File: src/rtl/oam_dma_ctrl.sv
// OAM DMA sequencer: copies OAM_BYTES bytes from page P<<8 into OAM and arbitrates the OAM port.
// Optional macro OAM_DMA_CPU_BLOCK_EN locks the CPU out of OAM for the whole transfer.
module oam_dma_ctrl #(
    parameter int OAM_BYTES      = 160,
    parameter int STARTUP_CYCLES = 1
) (
    input  logic        clk,
    input  logic        rst,
    input  logic        reg_wr,
    input  logic [7:0]  reg_din,
    output logic [7:0]  reg_dout,
    output logic        src_req,
    output logic [15:0] src_addr,
    input  logic        src_ack,
    input  logic [7:0]  src_data,
    input  logic [7:0]  cpu_oam_addr,
    input  logic        cpu_oam_we,
    input  logic [7:0]  cpu_oam_wdata,
    output logic [7:0]  cpu_oam_rdata,
    output logic [7:0]  oam_addr,
    output logic        oam_we,
    output logic [7:0]  oam_wdata,
    input  logic [7:0]  oam_rdata,
    output logic        dma_active
);

    localparam int               CNT_W    = $clog2(STARTUP_CYCLES + 1);
    localparam logic [7:0]       LAST_IDX = 8'(OAM_BYTES - 1);
    localparam logic [CNT_W-1:0] CNT_LOAD = CNT_W'(STARTUP_CYCLES);
    localparam logic [CNT_W-1:0] CNT_ONE  = CNT_W'(1);

    typedef enum logic [1:0] {IDLE, START, READ, WRITE} state_t;

    state_t           state;
    state_t           state_next;
    logic [7:0]       page;
    logic [7:0]       idx;
    logic [7:0]       last_din;
    logic [7:0]       dma_data;
    logic [CNT_W-1:0] delay_cnt;
    logic             active;
    logic [7:0]       folded;

    // Pages 0xE0..0xFF alias into echo RAM, so bit 5 is cleared for the source address only.
    assign folded = (reg_din[7:5] == 3'b111) ? (reg_din & 8'hDF) : reg_din;

    always_ff @(posedge clk) begin
        if (!rst) begin
            state <= IDLE;
        end else begin
            state <= state_next;
        end
    end

    always_comb begin
        state_next = state;
        if (reg_wr) begin
            state_next = START;
        end else begin
            case (state)
                IDLE:    state_next = IDLE;
                START:   if (delay_cnt == CNT_ONE) state_next = READ;
                READ:    if (src_ack) state_next = WRITE;
                WRITE:   state_next = (idx == LAST_IDX) ? IDLE : READ;
                default: state_next = IDLE;
            endcase
        end
    end

    // A register write restarts from any state; a same-cycle src_ack is deliberately ignored.
    always_ff @(posedge clk) begin
        if (!rst) begin
            last_din  <= 8'hFF;
            page      <= 8'hFF;
            idx       <= 8'h00;
            delay_cnt <= '0;
            dma_data  <= 8'h00;
            active    <= 1'b0;
        end else if (reg_wr) begin
            last_din  <= reg_din;
            page      <= folded;
            idx       <= 8'h00;
            delay_cnt <= CNT_LOAD;
            active    <= 1'b1;
        end else begin
            case (state)
                START: delay_cnt <= delay_cnt - CNT_ONE;
                READ:  if (src_ack) dma_data <= src_data;
                WRITE: begin
                    if (idx == LAST_IDX) begin
                        active <= 1'b0;
                    end else begin
                        idx <= idx + 8'd1;
                    end
                end
                default: ;
            endcase
        end
    end

    always_comb begin
        src_req       = (state == READ);
        src_addr      = (state == READ) ? {page, idx} : 16'h0000;
        oam_addr      = cpu_oam_addr;
        oam_we        = cpu_oam_we;
        oam_wdata     = cpu_oam_wdata;
        cpu_oam_rdata = oam_rdata;
        if (state == WRITE) begin
            oam_addr  = idx;
            oam_we    = 1'b1;
            oam_wdata = dma_data;
        end
`ifdef OAM_DMA_CPU_BLOCK_EN
        if (active && state != WRITE) begin
            oam_addr  = idx;
            oam_we    = 1'b0;
            oam_wdata = dma_data;
        end
        if (active) begin
            cpu_oam_rdata = 8'hFF;
        end
`endif
    end

    assign reg_dout   = last_din;
    assign dma_active = active;

endmodule

File: config.mk
export PLATFORM = ihp-sg13g2
export DESIGN_NAME = oam_dma_ctrl
export DESIGN_NICKNAME = d
export VERILOG_FILES = /design/src/rtl/oam_dma_ctrl.sv
export SDC_FILE = /design/constraint.sdc
export NUM_CORES = 1
export LEC_CHECK = 0
export BUFFER_PORTS_ARGS = -buffer_cell sg13g2_buf_4
export CELL_PAD_IN_SITES_DETAIL_PLACEMENT = 2
export CELL_PAD_IN_SITES_GLOBAL_PLACEMENT = 2
export CORE_MARGIN = 18
export CORE_UTILIZATION = 30
export DETAILED_ROUTE_END_ITERATION = 10
export GPL_ROUTABILITY_DRIVEN = 1
export PLACE_DENSITY_LB_ADDON = 0.3
export SETUP_SLACK_MARGIN = 0.3
export SLEW_MARGIN = 20
export SYNTH_ARGS = -nofsm -noshare
export SYNTH_HDL_FRONTEND = slang
export SYNTH_SLANG_ARGS = --single-unit
File: constraint.sdc
create_clock -name clk -period 2.15 [get_ports clk]
set_input_delay 0.1075 -clock clk [delete_from_list [all_inputs] [get_ports clk]]
set_output_delay 0.1075 -clock clk [all_outputs]
set_load 0.02 [all_outputs]
File: ihp-sg13g2_excerpts/config.mk
# Some lines of ihp-sg13g2/config.mk
# A value set with ?= is a default, which the design's own settings replace.
export DONT_USE_CELLS += \
sg13g2_lgcp_1 \
sg13g2_sighold \
sg13g2_slgcp_1 \
sg13g2_dfrbp_2
export IO_PLACER_V ?= Metal2
export IO_PLACER_H ?= Metal3
export CORE_MARGIN ?= 17.5
export PLACE_DENSITY ?= 0.65
export MIN_ROUTING_LAYER    ?= Metal2
export MAX_ROUTING_LAYER    ?= Metal5
File: ihp-sg13g2_excerpts/tech.lef
# Some lines of ihp-sg13g2/lef/sg13g2_tech.lef
LAYER Metal2
  TYPE ROUTING ;
  DIRECTION VERTICAL ;
  PITCH 0.48 ;
  WIDTH 0.20 ;
END Metal2
LAYER Metal3
  TYPE ROUTING ;
  DIRECTION HORIZONTAL ;
  PITCH 0.42 ;
  WIDTH 0.20 ;
END Metal3
LAYER Metal4
  TYPE ROUTING ;
  DIRECTION VERTICAL ;
  PITCH 0.48 ;
  WIDTH 0.20 ;
END Metal4
LAYER Metal5
  TYPE ROUTING ;
  DIRECTION HORIZONTAL ;
  PITCH 0.42 ;
  WIDTH 0.20 ;
END Metal5
# Some lines of ihp-sg13g2/lef/sg13g2_stdcell.lef
SITE CoreSite
  CLASS CORE ;
  SIZE 0.48 BY 3.78 ;
END CoreSite
File: ihp-sg13g2_excerpts/setRC.tcl
# Some lines of ihp-sg13g2/setRC.tcl
# kohm/um and pF/um, for estimates until the routed wires are extracted.
set_layer_rc -layer Metal2 -resistance 2.53519E-03 -capacitance 1.69121E-04
set_layer_rc -layer Metal3 -resistance 1.54329E-03 -capacitance 1.82832E-04
set_layer_rc -layer Metal4 -resistance 6.31424E-04 -capacitance 1.66454E-04
set_layer_rc -layer Metal5 -resistance 6.84051E-04 -capacitance 8.57431E-05
set_wire_rc -signal -resistance 2.07259E-03 -capacitance 1.73072E-04
set_wire_rc -clock -resistance 2.48603E-03 -capacitance 1.44812E-04
File: ihp-sg13g2_excerpts/cells.lib
/* Parts of the Liberty data used for synthesis and timing (excerpt, values as in the source).
   Cells: for some kinds of gate, the type with the most instances after synthesis (run 1). Some
   cells of the worst setup path after synthesis (run 1) are included. Delay tables are given for
   some arcs of that path, cut to the rows and columns near its slews and loads. Where several
   tables fit an arc's edges, the slowest sets its delay; tables that set no delay on this path are
   left out. The other tables are samples, cut to their first index points. Other cells, attributes
   and tables are omitted. */
/* ihp-sg13g2/lib/sg13g2_stdcell_typ_1p20V_25C.lib */
library (sg13g2_stdcell_typ_1p20V_25C) {
  delay_model : table_lookup;
  capacitive_load_unit (1,pf);
  leakage_power_unit : "1pW";
  time_unit : "1ns";
  voltage_unit : "1V";
  nom_temperature : 25;
  nom_voltage : 1.2;
  operating_conditions (sg13g2_stdcell_typ_1p20V_25C) {
    process : 1;
    temperature : 25;
    voltage : 1.2;
  }
  power_lut_template (POWER_7x7ds1) {
    variable_1 : input_transition_time;
    variable_2 : total_output_net_capacitance;
  }
  lu_table_template (TIMING_DELAY_7x7ds1) {
    variable_1 : input_net_transition;
    variable_2 : total_output_net_capacitance;
  }
  power_lut_template (passive_POWER_7x1ds1) {
    variable_1 : input_transition_time;
  }
  cell (sg13g2_and2_1) {
    area : 9.072;
    cell_leakage_power : 137.61;
    pin (X) {
      direction : "output";
      function : "(A*B)";
      timing () {
        related_pin : "B";
        timing_sense : positive_unate;
        timing_type : combinational;
        cell_fall (TIMING_DELAY_7x7ds1) {
          index_1 ("0.0186, 0.0966");
          index_2 ("0.001, 0.0234");
          values ( \
            "0.0614448, 0.117965", \
            "0.0973659, 0.155017" \
          );
        }
      }
    }
    pin (A) {
      direction : "input";
      capacitance : 0.00254256;
    }
    pin (B) {
      direction : "input";
      capacitance : 0.00253612;
    }
  }
  cell (sg13g2_and3_1) {
    area : 12.7008;
    pin (X) {
      direction : "output";
      function : "(A*B*C)";
      timing () {
        related_pin : "C";
        timing_sense : positive_unate;
        timing_type : combinational;
        cell_rise (TIMING_DELAY_7x7ds1) {
          index_1 ("0.0186, 0.0966");
          index_2 ("0.001, 0.0234");
          values ( \
            "0.102966, 0.178324", \
            "0.132, 0.208011" \
          );
        }
      }
    }
    pin (A) {
      direction : "input";
      capacitance : 0.00253572;
    }
    pin (B) {
      direction : "input";
      capacitance : 0.00251441;
    }
    pin (C) {
      direction : "input";
      capacitance : 0.00252248;
    }
  }
  cell (sg13g2_buf_8) {
    area : 23.5872;
    pin (X) {
      direction : "output";
      function : "A";
      timing () {
        related_pin : "A";
        timing_sense : positive_unate;
        timing_type : combinational;
        cell_rise (TIMING_DELAY_7x7ds1) {
          index_1 ("0.0186, 0.0966");
          index_2 ("0.001, 0.1872");
          values ( \
            "0.0558704, 0.128711", \
            "0.0936785, 0.167695" \
          );
        }
      }
    }
    pin (A) {
      direction : "input";
      capacitance : 0.00856578;
    }
  }
  cell (sg13g2_dfrbpq_1) {
    area : 48.9888;
    cell_leakage_power : 510.516;
    pin (Q) {
      direction : "output";
      function : "IQ";
      timing () {
        related_pin : "CLK";
        timing_sense : non_unate;
        timing_type : rising_edge;
        cell_rise (TIMING_DELAY_7x7ds1) {
          index_1 ("0.0186, 0.0966, 0.174");
          index_2 ("0.001, 0.0234, 0.039");
          values ( \
            "0.156312, 0.221556, 0.264872", \
            "0.193883, 0.259702, 0.303134", \
            "0.219552, 0.28525, 0.328671" \
          );
        }
      }
    }
    pin (CLK) {
      direction : "input";
      capacitance : 0.00276968;
      internal_power () {
        rise_power (passive_POWER_7x1ds1) {
          index_1 ("0.0186, 0.0966");
          values ( \
            "0.0110468, 0.0106605" \
          );
        }
      }
    }
    pin (D) {
      direction : "input";
      capacitance : 0.00141962;
    }
    pin (RESET_B) {
      direction : "input";
      capacitance : 0.00508666;
    }
    ff (IQ,IQN) {
      clear : "RESET_B'";
      clocked_on : "CLK";
      next_state : "D";
    }
  }
  cell (sg13g2_mux2_1) {
    area : 18.144;
    cell_leakage_power : 246.339;
    pin (X) {
      direction : "output";
      function : "(!S*A0)+(S*A1)";
      timing () {
        related_pin : "S";
        timing_sense : negative_unate;
        timing_type : combinational;
        when : "(A0 * !A1)";
        cell_fall (TIMING_DELAY_7x7ds1) {
          index_1 ("0.0186, 0.0966, 0.174");
          index_2 ("0.001, 0.0234, 0.039");
          values ( \
            "0.138607, 0.204684, 0.240811", \
            "0.171992, 0.237997, 0.274246", \
            "0.193266, 0.259153, 0.295551" \
          );
        }
      }
      internal_power () {
        related_pin : "S";
        rise_power (POWER_7x7ds1) {
          index_1 ("0.0186, 0.0966");
          index_2 ("0.001, 0.0234, 0.039");
          values ( \
            "0.00907677, 0.00945737, 0.00948487", \
            "0.00898543, 0.00934673, 0.00940513" \
          );
        }
      }
    }
    pin (A0) {
      direction : "input";
      capacitance : 0.00278055;
    }
    pin (A1) {
      direction : "input";
      capacitance : 0.00288461;
    }
    pin (S) {
      direction : "input";
      capacitance : 0.00505031;
    }
  }
  cell (sg13g2_nor2b_2) {
    area : 12.7008;
    pin (Y) {
      direction : "output";
      function : "!(A+!B_N)";
      timing () {
        related_pin : "B_N";
        timing_sense : positive_unate;
        timing_type : combinational;
        cell_rise (TIMING_DELAY_7x7ds1) {
          index_1 ("0.0186, 0.0966");
          index_2 ("0.001, 0.0468");
          values ( \
            "0.0785573, 0.213982", \
            "0.116584, 0.252127" \
          );
        }
      }
    }
    pin (A) {
      direction : "input";
      capacitance : 0.00567165;
    }
    pin (B_N) {
      direction : "input";
      capacitance : 0.00268047;
    }
  }
}
# Use of the excerpt's cells after synthesis (run 1)

Cells by type:

| cell             | count | total area (um2) |
|---|---|---|
| dfrbpq_1         | 29    | 1,420.7 |
| and2_1           | 28    | 254.0 |
| mux2_1           | 23    | 417.3 |
| buf_8            | 2     | 47.2 |
| and3_1           | 2     | 25.4 |
| nor2b_2          | 1     | 12.7 |
| other types (18) | 104   | 860.0 |
| all cells        | 189   | 3,037.3 |

# Cell delays on the worst setup path before layout (run 1)

Ideal clock, no wire load.

Path type: reg2reg
Clock arrival at the launching flip-flop: 0.0000 ns

Arc by arc:

| cell     | pins     | edge in and out | input transition (ns) | load (pF) | arc delay (ns) |
|---|---|---|---|---|---|
| dfrbpq_1 | CLK to Q | rise to rise    | 0.0000                | 0.0158    | 0.1903 |
| nor2b_2  | B_N to Y | rise to rise    | 0.0739                | 0.0087    | 0.1283 |
| buf_8    | A to X   | rise to rise    | 0.0619                | 0.0261    | 0.0868 |
| and3_1   | C to X   | rise to rise    | 0.0284                | 0.0087    | 0.1326 |
| buf_8    | A to X   | rise to rise    | 0.0539                | 0.0408    | 0.0887 |
| mux2_1   | S to X   | rise to fall    | 0.0350                | 0.0025    | 0.1500 |
| and2_1   | B to X   | fall to fall    | 0.0338                | 0.0014    | 0.0695 |

Data arrival time: 0.8462 ns
Required time: 2.0328 ns
Path slack: 1.1866 ns

==> metrics.md, run 1 <==
| Metric | Value |
|---|---|
| Hold_sp | rst |
| CP max FO | 6 |
| Worst hold path type | in2reg |
| Status | completed |
| Routability cong. | between 0.5 and 0.6 |
| Worst reg2reg setup slack | between 1 and 1.5 ns |
| Sw power | between 0.2 and 0.25 mW |
| Latest clock arrival within the worst-skew pair | 0.23 ns |
| Pins Over Slew Limit | 0 |
| CTS sink cnt | 29 |
| Via count | about 1,400 |
| Clock Tree Root | buf_4 |
| Core area | about 9900 µm² |
| Worst-margin pin slew | approximately 0.26 ns |
| Global-route wire length before repair | roughly 12,000 µm |
| Final period util | 67.0% |
| Most common flop cell mapped by yosys | dfrbpq_1 |
| Detail Route Antenna Nets | 0 |
| Floorplan row count | 26 |
| Critical path buffers and inverters | 4 |
| CP Data Required Time | a little over 2 ns |
| F_max | approximately 690 MHz |
| GRT Total Usage | a little under 6% |
| N_taps | 0 |
| DRT iter0 DRCs | between 50 and 60 |
| Antenna Cells | 0 |
| Max-fanout violation count | 0 |
| Most common cell after layout, fill and taps aside | buf_4 |
| Total CTS buffers | 9 |
| # H-tree levels | 3 |
| Post-synthesis instance total | 189 |
| Static Leak | 361 nW |
| Reg-to-reg startpoint | state[1] |
| Number of global-route vias before repair | 1,646 |
| Sequential share of power | between 60 and 70% |
| Io pins | between 90 and 100 |
| Post-CTS Hold Fix Bufs | 0 |
| Internal power | between 0.9 and 1 mW |
| Placed instance area | around 4300 µm² |
| Setup total negative slack | 0 ns |
| Layout cell share with drive strength beyond 1 | a little under a third |
| Finished Cell Area | 4410 µm² |
| CP delay by family, top | buffers and inverters |
| Clock Path Buffers | 2 |
| Post-synthesis cell area | roughly 3000 µm² |
| Critical Path AT | about 1.3 ns |
| Worst path max stage delay | about 0.23 ns |
| Crit-path cells | nor2b_2, buf_1, buf_1, buf_1, and2_1, buf_4 |
| Initial antenna violation count | 0 |
| Die area | approximately 19,000 µm² |
| CTS tree | done |
| DP HPWL | between 6000 and 7000 µm |
| Nets | about 340 |
| Tmin final | 1.44 ns |
| Most frequent cells in the layout | buf_4 (88), dfrbpq_1 (29), tiehi (29) |
| Comb pwr share | a little under an eighth |
| RSZ-0062 raised after global routing | no |
| Rel. slew slack | 89.8% |
| Clock skew | about 0.0043 ns |
| Critical Path Start | state[1] |
| Power per cell area | 267 nW/µm² |
| Setup-failing EPs final | 0 |
| Area growth syn-to-layout | 45.0% |
| Vias per cell | 4.83 |
| Per-cell routed wire length | 26.0 µm |
| Synthesis Warnings | 1 |
| Aggregate global routing overflow | 0 |
| Reg clk slew, reported paths | about 0.040 ns |
| Crit path launch type | flip-flop |
| Synthesis-stage register bit count | 29 |
| Crit path kind | reg2out |
| Setup Buffers After CTS | 0 |
| FILL cells | a little under 700 |
| Post-synthesis sequential area ratio | between 40% and 50% |
| Max-cap viol count | 0 |
| Die extent in x | around 140 µm |
| Drt pass-1 iters | 4 |
| # DRC | 0 |
| Clock Power Share | about a quarter |
| Port buffer count | 79 |
| Crit path max-delay cell type | dfrbpq_1 |
| Crit end category | output port |
| Most frequent CP cell | buf_1 |
| Die height | roughly 140 µm |
| Post-CTS resize count | 0 |
| Initial Util | between 30% and 40% |
| Final Hold Viols | 0 |
| Syn Area/Cell | around 16 µm² |
| Distinct cells, synth | 24 |
| WL final | 7680 µm |
| Sw Share | 17.6% |
| Peak supply drop | 3.00 mV |
| Maximum number of pins on one net before global-route repair | 9 |
## state kept, by name (all words and copies together), names as in the netlist
| name | count |
|---|---|
| delay_cnt | 1 |
| dma_active | 1 |
| dma_data | 8 |
| idx | 8 |
| page | 8 |
| reg_dout | 1 |
| state | 2 |
## Yosys cell counts (2+ instances only)
master,number,share of area [%]
dfrbpq_1,29,47
and2_1,28,8.4
mux2_1,23,14
nand2_1,23,5.5
buf_1,22,5.3
nand3_1,11,3.3
nor2_1,8,1.9
a21oi_1,7,2.1
nor3_1,6,1.8
o21ai_1,6,1.8
inv_1,5,0.90
nor2b_1,4,1.2
and3_1,2,0.84
and4_1,2,0.96
buf_8,2,1.6
nand2b_1,2,0.60
xor2_1,2,0.96
## path summary, 6_finish.rpt
path	endpoint	cells after the start
max	src_addr[11]	6
min	state[1]	3
min reg2reg	reg_dout[5]	2
max reg2reg	dma_data[1]	4
## cell families (layout without fill, tap and decap cells)
group / Yosys count / count (layout) / synth area share [%]
xor gates and xnor gates: 3 / 3 / 1.43
DFF: 29 / 29 / 46.8
and+or+nand+nor: 90 / 90 / 25.9
muxes: 23 / 23 / 13.7
AOI/OAI and AO/OA: 13 / 13 / 3.88
other: 1 / 29 / 0.239
buffers and inverters: 30 / 108 / 8.00
## worst reg2reg max path, delay by kind of cell (launching register included)
family / cells / stage delay, ns
and+or+nand+nor: 3 / 0.56
DFF: 1 / 0.23
muxes: 1 / 0.22
## power groups by stage
stage,registers (mW),clock network (mW),logic [mW]
4_1_cts,0.742,0.304,0.144
3_5_place_dp,0.750,0,0.142
5_1_grt,0.743,0.329,0.154
6_report,0.742,0.294,0.141
3_3_place_gp,0.750,0,0.140
2_1_floorplan,0.749,0,0.0683
## routing by layer
metal | vias up | routed length [µm] | track usage (%)
Metal1 | 814 | - | -
Metal5 | - | 0 | 0
Metal3 | 6 | 3070 | 8.22
Metal4 | 0 | 9 | 0.0254
Metal2 | 606 | 4600 | 16.5
## through the flow
| stage | setup slack, ns | hold slack [ns] | cells | utilization [%] | power [mW] |
|---|---|---|---|---|---|
| 5_1_grt | 0.549 | 0.0671 | 295 | 44.7 | 1.23 |
| 2_1_floorplan | 1.19 | 0.225 | 217 | - | 0.817 |
| 6_report | 0.710 | 0.0667 | 295 | 44.7 | 1.18 |
| 3_5_place_dp | 0.956 | 0.215 | 283 | 43.2 | 0.893 |
| 4_1_cts | 0.696 | 0.0675 | 295 | 44.7 | 1.19 |
| 3_3_place_gp | 1.04 | 0.215 | 283 | 43.2 | 0.890 |
## cell type report
cell class / count / area, µm² / share of cell area [%]
multi-input cells: 129 / 1370 / 31.0
clock buffers: 9 / 131 / 2.97
tie cells: 29 / 210 / 4.78
clock inverters: 3 / 16.3 / 0.371
repair buffers: 91 / 1230 / 28.0
flip-flops and latches: 29 / 1420 / 32.2
inverters: 5 / 27.2 / 0.618
Power figures use the tool's default switching activity.
==> inputs of run 2 (changes only) <==
--- a/config.mk
+++ b/config.mk
@@ -9,7 +9,7 @@
 export CELL_PAD_IN_SITES_DETAIL_PLACEMENT = 2
 export CELL_PAD_IN_SITES_GLOBAL_PLACEMENT = 2
 export CORE_MARGIN = 18
-export CORE_UTILIZATION = 30
+export CORE_UTILIZATION = 25
 export DETAILED_ROUTE_END_ITERATION = 10
 export GPL_ROUTABILITY_DRIVEN = 1
 export PLACE_DENSITY_LB_ADDON = 0.3
==> constraint.sdc (replaced) <==
create_clock -name clk -period 1.3 [get_ports clk]
set_input_delay 0.065 -clock clk [delete_from_list [all_inputs] [get_ports clk]]
set_output_delay 0.065 -clock clk [all_outputs]
set_load 0.02 [all_outputs]
==> run 2 against run 1 <==
Net effect:
- via count up 0.56%
- die area increased by 15%
- sequential power increased by 66%
- combinational power increased by 88%
- largest power group unchanged
- clock power rose by 66%
- clock skew up 0.0034 ns
- critical endpoint is now oam_addr[7]
- routed wire length is 1.1% higher
- critical path type unchanged
==> metrics.md, run 2 (synthesized netlist as in run 1, its figures left out) <==
| Metric | Value |
|---|---|
| Status | completed |
| Internal power | 1.63 mW (+68%) |
| Most common cell after layout, fill and taps aside | buf_4 |
| Die area | 21,400 µm² (+15%) |
| Sequential share of power | 62.0% (-1.1 points) |
| Detail Route Antenna Nets | 0 (unchanged) |
| Setup-failing EPs final | 0 (unchanged) |
| Reg clk slew, reported paths | 0.04 ns (about the same) |
| # DRC | 0 (unchanged) |
| Crit path kind | reg2out |
| GR Util Metal4 | 0% (-0.025 points) |
| Routability cong. | 0.511 (-0.53%) |
| Most frequent CP cell | buf_4 |
| Worst reg2reg setup slack | 0.31 ns (-0.72 ns) |
| Antenna Cells | 0 (unchanged) |
| Peak supply drop | 4.71 mV (+57%) |
| Most frequent cells in the layout | buf_4 (69), tiehi (29), and2_1 (28) |
| Max-cap viol count | 0 (unchanged) |
| Die extent in x | 146 µm (+7.0%) |
| Per-cell routed wire length | 25.4 µm (-2.6%) |
| Crit-path cells | nand2_2, buf_4, mux2_1, buf_4 |
| WL final | 7760 µm (+1.1%) |
| Stages on worst setup path | 4 (-2) |
| Latest clock arrival within the worst-skew pair | 0.22 ns (about the same) |
| Comb pwr share | 13.4% (+1.4 points) |
| Tmin final | roughly 0.99 ns |
| Initial Util | 26.1% (-4.7 points) |
| Final Hold Viols | 0 (unchanged) |
| Clock Power Share | 24.6% (-0.3 points) |
| Pins Over Slew Limit | 0 (unchanged) |
| Worst hold path type | in2reg |
| Worst-margin pin slew | 0.283 ns (+0.0279 ns) |
| Initial antenna violation count | 0 (unchanged) |
| Total CTS buffers | 9 (unchanged) |
| Clock Tree Root | buf_4 |
| Critical Path Start | state[0] |
| GRT Total Usage | 5.15% (-0.78 points) |
| WHS Path Cells | 3 (unchanged) |
| Number of global-route vias before repair | 1,642 (-0.24%) |
| Metal3 routed wirelength | 3280 µm (+6.8%) |
| CP Data Required Time | 1.24 ns (-0.80 ns) |
| Crit path launch type | flip-flop |
| CTS tree | done |
| Metal3 usage in global routing | 8.21% (-0.015 points) |
| Drt pass-1 iters | 4 (unchanged) |
| Via count | 1,434 (+0.56%) |
| Finished Cell Area | 4860 µm² (+10%) |
| Sw power | 0.351 mW (+69%) |
| Clock skew | 0.00776 ns (+0.00344 ns) |
| Clock Path Buffers | 2 (unchanged) |
| Area growth syn-to-layout | 60.1% |
| Sw Share | 17.7% (+0.098 points) |
| Hold_ws | 0.0251 ns (-0.0415 ns) |
| Hold_sp | src_ack |
| Global-route wire length before repair | 12,100 µm (+3.1%) |
| CP max FO | 5 (-1) |
| Metal4 WL | 11 µm (+22%) |
| Final period util | between 70% and 80% |
| Vias per cell | 4.69 (-3.1%) |
| Floorplan row count | 28 (+7.7%) |
| Layout cell share with drive strength beyond 1 | 35.9% (+5.4 points) |
| DP HPWL | 6280 µm (-0.82%) |
| GRT busiest layer | Metal2 |
| Aggregate global routing overflow | 0 (unchanged) |
| # H-tree levels | 3 (unchanged) |
| Static Leak | 456 nW (+26%) |
| Worst R2R Path Depth | 5 (+1) |
| Io pins | 96 (unchanged) |
| Placed instance area | 4260 µm² (unchanged) |
| CP delay by family, top | buffers and inverters |
| Port buffer count | 79 (unchanged) |
| Reg-to-reg startpoint | state[0] |
| Power per cell area | 408 nW/µm² (+53%) |
| Rel. slew slack | 88.7% (-1.1 points) |
| Critical path buffers and inverters | 2 (-2) |
| DRT iter0 DRCs | 43 (-27%) |
| Post-CTS Hold Fix Bufs | 0 (unchanged) |
| Max-fanout violation count | 0 (unchanged) |
| CTS sink cnt | 29 (unchanged) |
| Post-route Metal2 wirelength | 4470 µm (-2.9%) |
| N_taps | 0 (unchanged) |
| F_max | a little over 1000 MHz |
| RSZ-0062 raised after global routing | yes |
| Maximum number of pins on one net before global-route repair | 9 (unchanged) |
| Crit end category | output port |
| Critical Path AT | 0.93 ns (-0.40 ns) |
| Nets | 350 (+3.2%) |
| Largest regs | dma_data (8), idx (8), page (8) |
| Metal2 Use GR | 13.0% (-3.5 points) |
| Worst path max stage delay | 0.21 ns (-0.02 ns) |
| Crit path max-delay cell type | dfrbpq_2 |
| Core area | 11,600 µm² (+18%) |
| Setup total negative slack | 0 ns (unchanged) |
| Die height | 146 µm (+7.0%) |
## run 2: area by class of cell
type	count	area, µm²
clock buffers	9	131
multi-input cells	129	1390
inverters	5	27.2
fillers	781	6770
tie cells	29	210
flip-flops and latches	29	1430
clock inverters	3	16.3
repair buffers	102	1660
## run 2: final timing paths
path	endpoint
worst min-delay path	state[0]
worst min register to register	page[5]
worst max register to register	idx[7]
worst max-delay path	oam_addr[7]
## run 2: worst register-to-register path, stage delays in order (launching register included)
cell and delay (ns):
dfrbpq_2 0.21, buf_1 0.08, and4_2 0.24, nand4_1 0.14
xor2_1 0.13, nor2_1 0.06
## run 2: repair_timing
action                     CTS  global route
setup endpoints to repair   44            48
gates cloned                 0             0
setup buffers                7             4
pin swaps                    3             4
resized for setup           25            29
## run 2: through the flow
stage                     power [mW]  util [%]  std cells  worst slack (ns)
after floorplan                 1.35         -        217             0.337
after global placement          1.47      36.6        283             0.275
after detailed placement        1.48      36.6        283             0.251
after CTS                       1.99      39.4        302             0.273
after global routing            2.07      41.8        306             0.228
final                           1.98      41.8        306             0.308
## run 2: power groups by stage
| stage | Sequential (mW) | Clock (mW) | Combinational (mW) |
|---|---|---|---|
| 6_report | 1.23 | 0.488 | 0.265 |
| 5_1_grt | 1.23 | 0.552 | 0.287 |
| 4_1_cts | 1.23 | 0.511 | 0.245 |
| 3_5_place_dp | 1.24 | 0 | 0.235 |
| 3_3_place_gp | 1.24 | 0 | 0.231 |
| 2_1_floorplan | 1.24 | 0 | 0.113 |
## run 2: routing by layer
metal   part of all wire (%)  vias up
Metal5                     0        -
Metal4                  0.14        0
Metal3                    42        3
Metal2                    58      593
Metal1                     -      838
==> inputs of run 3 (changes only) <==
--- a/config.mk
+++ b/config.mk
@@ -9,7 +9,7 @@
 export CELL_PAD_IN_SITES_DETAIL_PLACEMENT = 2
 export CELL_PAD_IN_SITES_GLOBAL_PLACEMENT = 2
 export CORE_MARGIN = 18
-export CORE_UTILIZATION = 25
+export CORE_UTILIZATION = 28
 export DETAILED_ROUTE_END_ITERATION = 10
 export GPL_ROUTABILITY_DRIVEN = 1
 export PLACE_DENSITY_LB_ADDON = 0.3
==> constraint.sdc (replaced) <==
create_clock -name clk -period 1 [get_ports clk]
set_input_delay 0.05 -clock clk [delete_from_list [all_inputs] [get_ports clk]]
set_output_delay 0.05 -clock clk [all_outputs]
set_load 0.02 [all_outputs]
==> run 3 against run 2 <==
Net effect:
- the run now ends with negative setup slack unresolved
- hold slack got worse by 0.0047 ns
- total power rose by 34%
- clock skew fell by 0.0037 ns
- final area rose by 6.6%
- critical path depth did not move
- sequential share of layout area fell by 1.7 points
- global-route usage rose by 0.74 points
- clock power rose by 42%
- first-iteration DRC count rose by 88%
- register-to-register slack got worse by 0.31 ns
- flip-flop and latch count did not move
- combinational power rose by 38%
- critical endpoint is now oam_addr[3]
- largest cell class unchanged
- largest power group unchanged
==> metrics.md, run 3 (synthesized netlist as in run 1, its figures left out) <==
| Metric | Value |
|---|---|
| Critical Path AT | 0.95 ns (+0.02 ns) |
| Peak supply drop | 6.28 mV (+33%) |
| Placed instance area | 4330 µm² (+1.7%) |
| Metal4 WL | 23 µm (+110%) |
| Violated checks | negative setup slack |
| Detail Route Antenna Nets | 0 (unchanged) |
| CTS sink cnt | 29 (unchanged) |
| DP Worst Slack | 0.0496 ns (-0.201 ns) |
| Crit-path cells | nand2_2, buf_8, mux2_1, buf_4 |
| Reg clk slew, reported paths | 0.04 ns (about the same) |
| Tmin final | 1.00 ns |
| Io pins | 96 (unchanged) |
| Final period util | 100% |
| Maximum number of pins on one net before global-route repair | 9 (unchanged) |
| Worst-margin pin slew | 0.179 ns (-0.104 ns) |
| Total CTS buffers | 9 (unchanged) |
| Power, Total | 2.66 mW (+34%) |
| DP HPWL | 6310 µm (+0.40%) |
| Metal3 routed wirelength | 3250 µm (-0.82%) |
| Die height | 140 µm (-4.2%) |
| CP Data Required Time | 0.95 ns (-0.29 ns) |
| Max-fanout violation count | 0 (unchanged) |
| # H-tree levels | 3 (unchanged) |
| Final worst slack | -0.00306 ns (-0.312 ns) |
| Per-cell routed wire length | 25.6 µm (+1.1%) |
| Latest clock arrival within the worst-skew pair | 0.22 ns (about the same) |
| Most common cell after layout, fill and taps aside | buf_4 |
| N_taps | 0 (unchanged) |
| Nets | 364 (+4.0%) |
| RSZ-0062 raised after global routing | yes |
| Setup total negative slack | -0.00500 ns (-0.00500 ns) |
| F_max | 997 MHz |
| Routability cong. | 0.497 (-2.6%) |
| Max-cap viol count | 0 (unchanged) |
| Vias per cell | 4.80 (+2.5%) |
| GRT Total Usage | 5.89% (+0.74 points) |
| Drt pass-1 iters | 4 (unchanged) |
| Power per cell area | 512 nW/µm² (+26%) |
| Worst hold path type | in2reg |
| CP max FO | 7 (+2) |
| Setup-failing EPs final | 2 (+2) |
| Clock skew | 0.00410 ns (-0.00367 ns) |
| Die extent in x | 140 µm (-4.2%) |
| Rel. slew slack | 92.9% (+4.1 points) |
| Global-route wire length before repair | 12,600 µm (+4.4%) |
| Crit path kind | reg2out |
| FILL cells | 663 (-15%) |
| DRT iter0 DRCs | 81 (+88%) |
| Crit end category | output port |
| Aggregate global routing overflow | 0 (unchanged) |
| Crit path launch type | flip-flop |
| Crit path max-delay cell type | dfrbpq_2 |
| Status | finished with violations |
| Clock Tree Root | buf_4 |
| # DRC | 0 (unchanged) |
| Antenna Cells | 0 (unchanged) |
| Pins Over Slew Limit | 0 (unchanged) |
| Die area | 19,600 µm² (-8.1%) |
| Core area | 10,600 µm² (-9.0%) |
| Via count | 1,556 (+8.5%) |
| Floorplan row count | 27 (-3.6%) |
| Clock Path Buffers | 2 (unchanged) |
| Finished Cell Area | 5190 µm² (+6.6%) |
| Initial antenna violation count | 0 (unchanged) |
| WL final | 8310 µm (+7.0%) |
| Final Hold Viols | 0 (unchanged) |
| Largest regs | dma_data (8), idx (8), page (8) |
| Port buffer count | 79 (unchanged) |
| Area growth syn-to-layout | 70.7% |
| CTS tree | done |
| Number of global-route vias before repair | 1,769 (+7.7%) |
| Post-route Metal2 wirelength | 5030 µm (+13%) |
| Initial Util | 28.7% (+2.6 points) |
| Most frequent cells in the layout | buf_4 (63), buf_8 (33), tiehi (29) |
| Layout cell share with drive strength beyond 1 | 37.0% (+1.1 points) |
| Static Leak | 384 nW (-16%) |
| Worst path max stage delay | 0.21 ns (about the same) |
## run 3: worst max-delay path: cells and delay by family (launching register included)
kind / cells / cell delay [ns]
buffers and inverters: 2 / 0.23
AND/OR/NAND/NOR: 1 / 0.14
flip-flops: 1 / 0.21
multiplexers: 1 / 0.14
## run 3: routing by layer
layer / global-route usage [%] / up-vias / part of all wire, %
Metal3: 8.70 / 5 / 39
Metal5: 0 / - / 0
Metal2: 15.7 / 685 / 61
Metal1: - / 866 / -
Metal4: 0 / 0 / 0.28
## run 3: worst paths after layout
path | startpoint | to | slack, ns | cells past startpoint
worst min-delay path | reg_din[3] | page[3] | 0.02 | 3
worst max-delay path | state[0] | oam_addr[3] | -0.003 | 4
worst min register to register | page[1] | page[1] | 0.34 | 2
worst max register to register | state[1] | dma_data[6] | -0.003 | 6
## run 3: power by group
part           total, mW  switching [mW]  internal (mW)
clock network      0.691           0.309          0.382
logic              0.366           0.148          0.218
registers           1.60          0.0173           1.58
total               2.66           0.474           2.18
## run 3: final cells by class
type	count	area (µm²)	area share (%)
Inverter	5	27.2	0.525
Tie cell	29	210	4.06
Sequential cell	29	1430	27.6
Clock inverter	3	16.3	0.315
Clock buffer	13	160	3.08
Timing Repair Buffer	116	1920	37.1
Multi-Input combinational cell	129	1420	27.3
## run 3: per-stage QoR
step	hold WS, ns	instances	utilization [%]
after floorplan	0.167	217	-
after global placement	0.100	288	40.9
after detailed placement	0.100	288	40.9
after CTS	0.00284	316	47.3
after global routing	0.00113	324	49.0
final	0.0204	324	49.0
## run 3: repair_timing
item / 4_1_cts / 5_1_grt
hold endpoints to repair: 3 / 2
setup buffers: 10 / 6
pin swaps: 7 / 3
hold buffers: 2 / 2
gates resized for setup: 50 / 14
endpoints found under the setup margin: 53 / 54
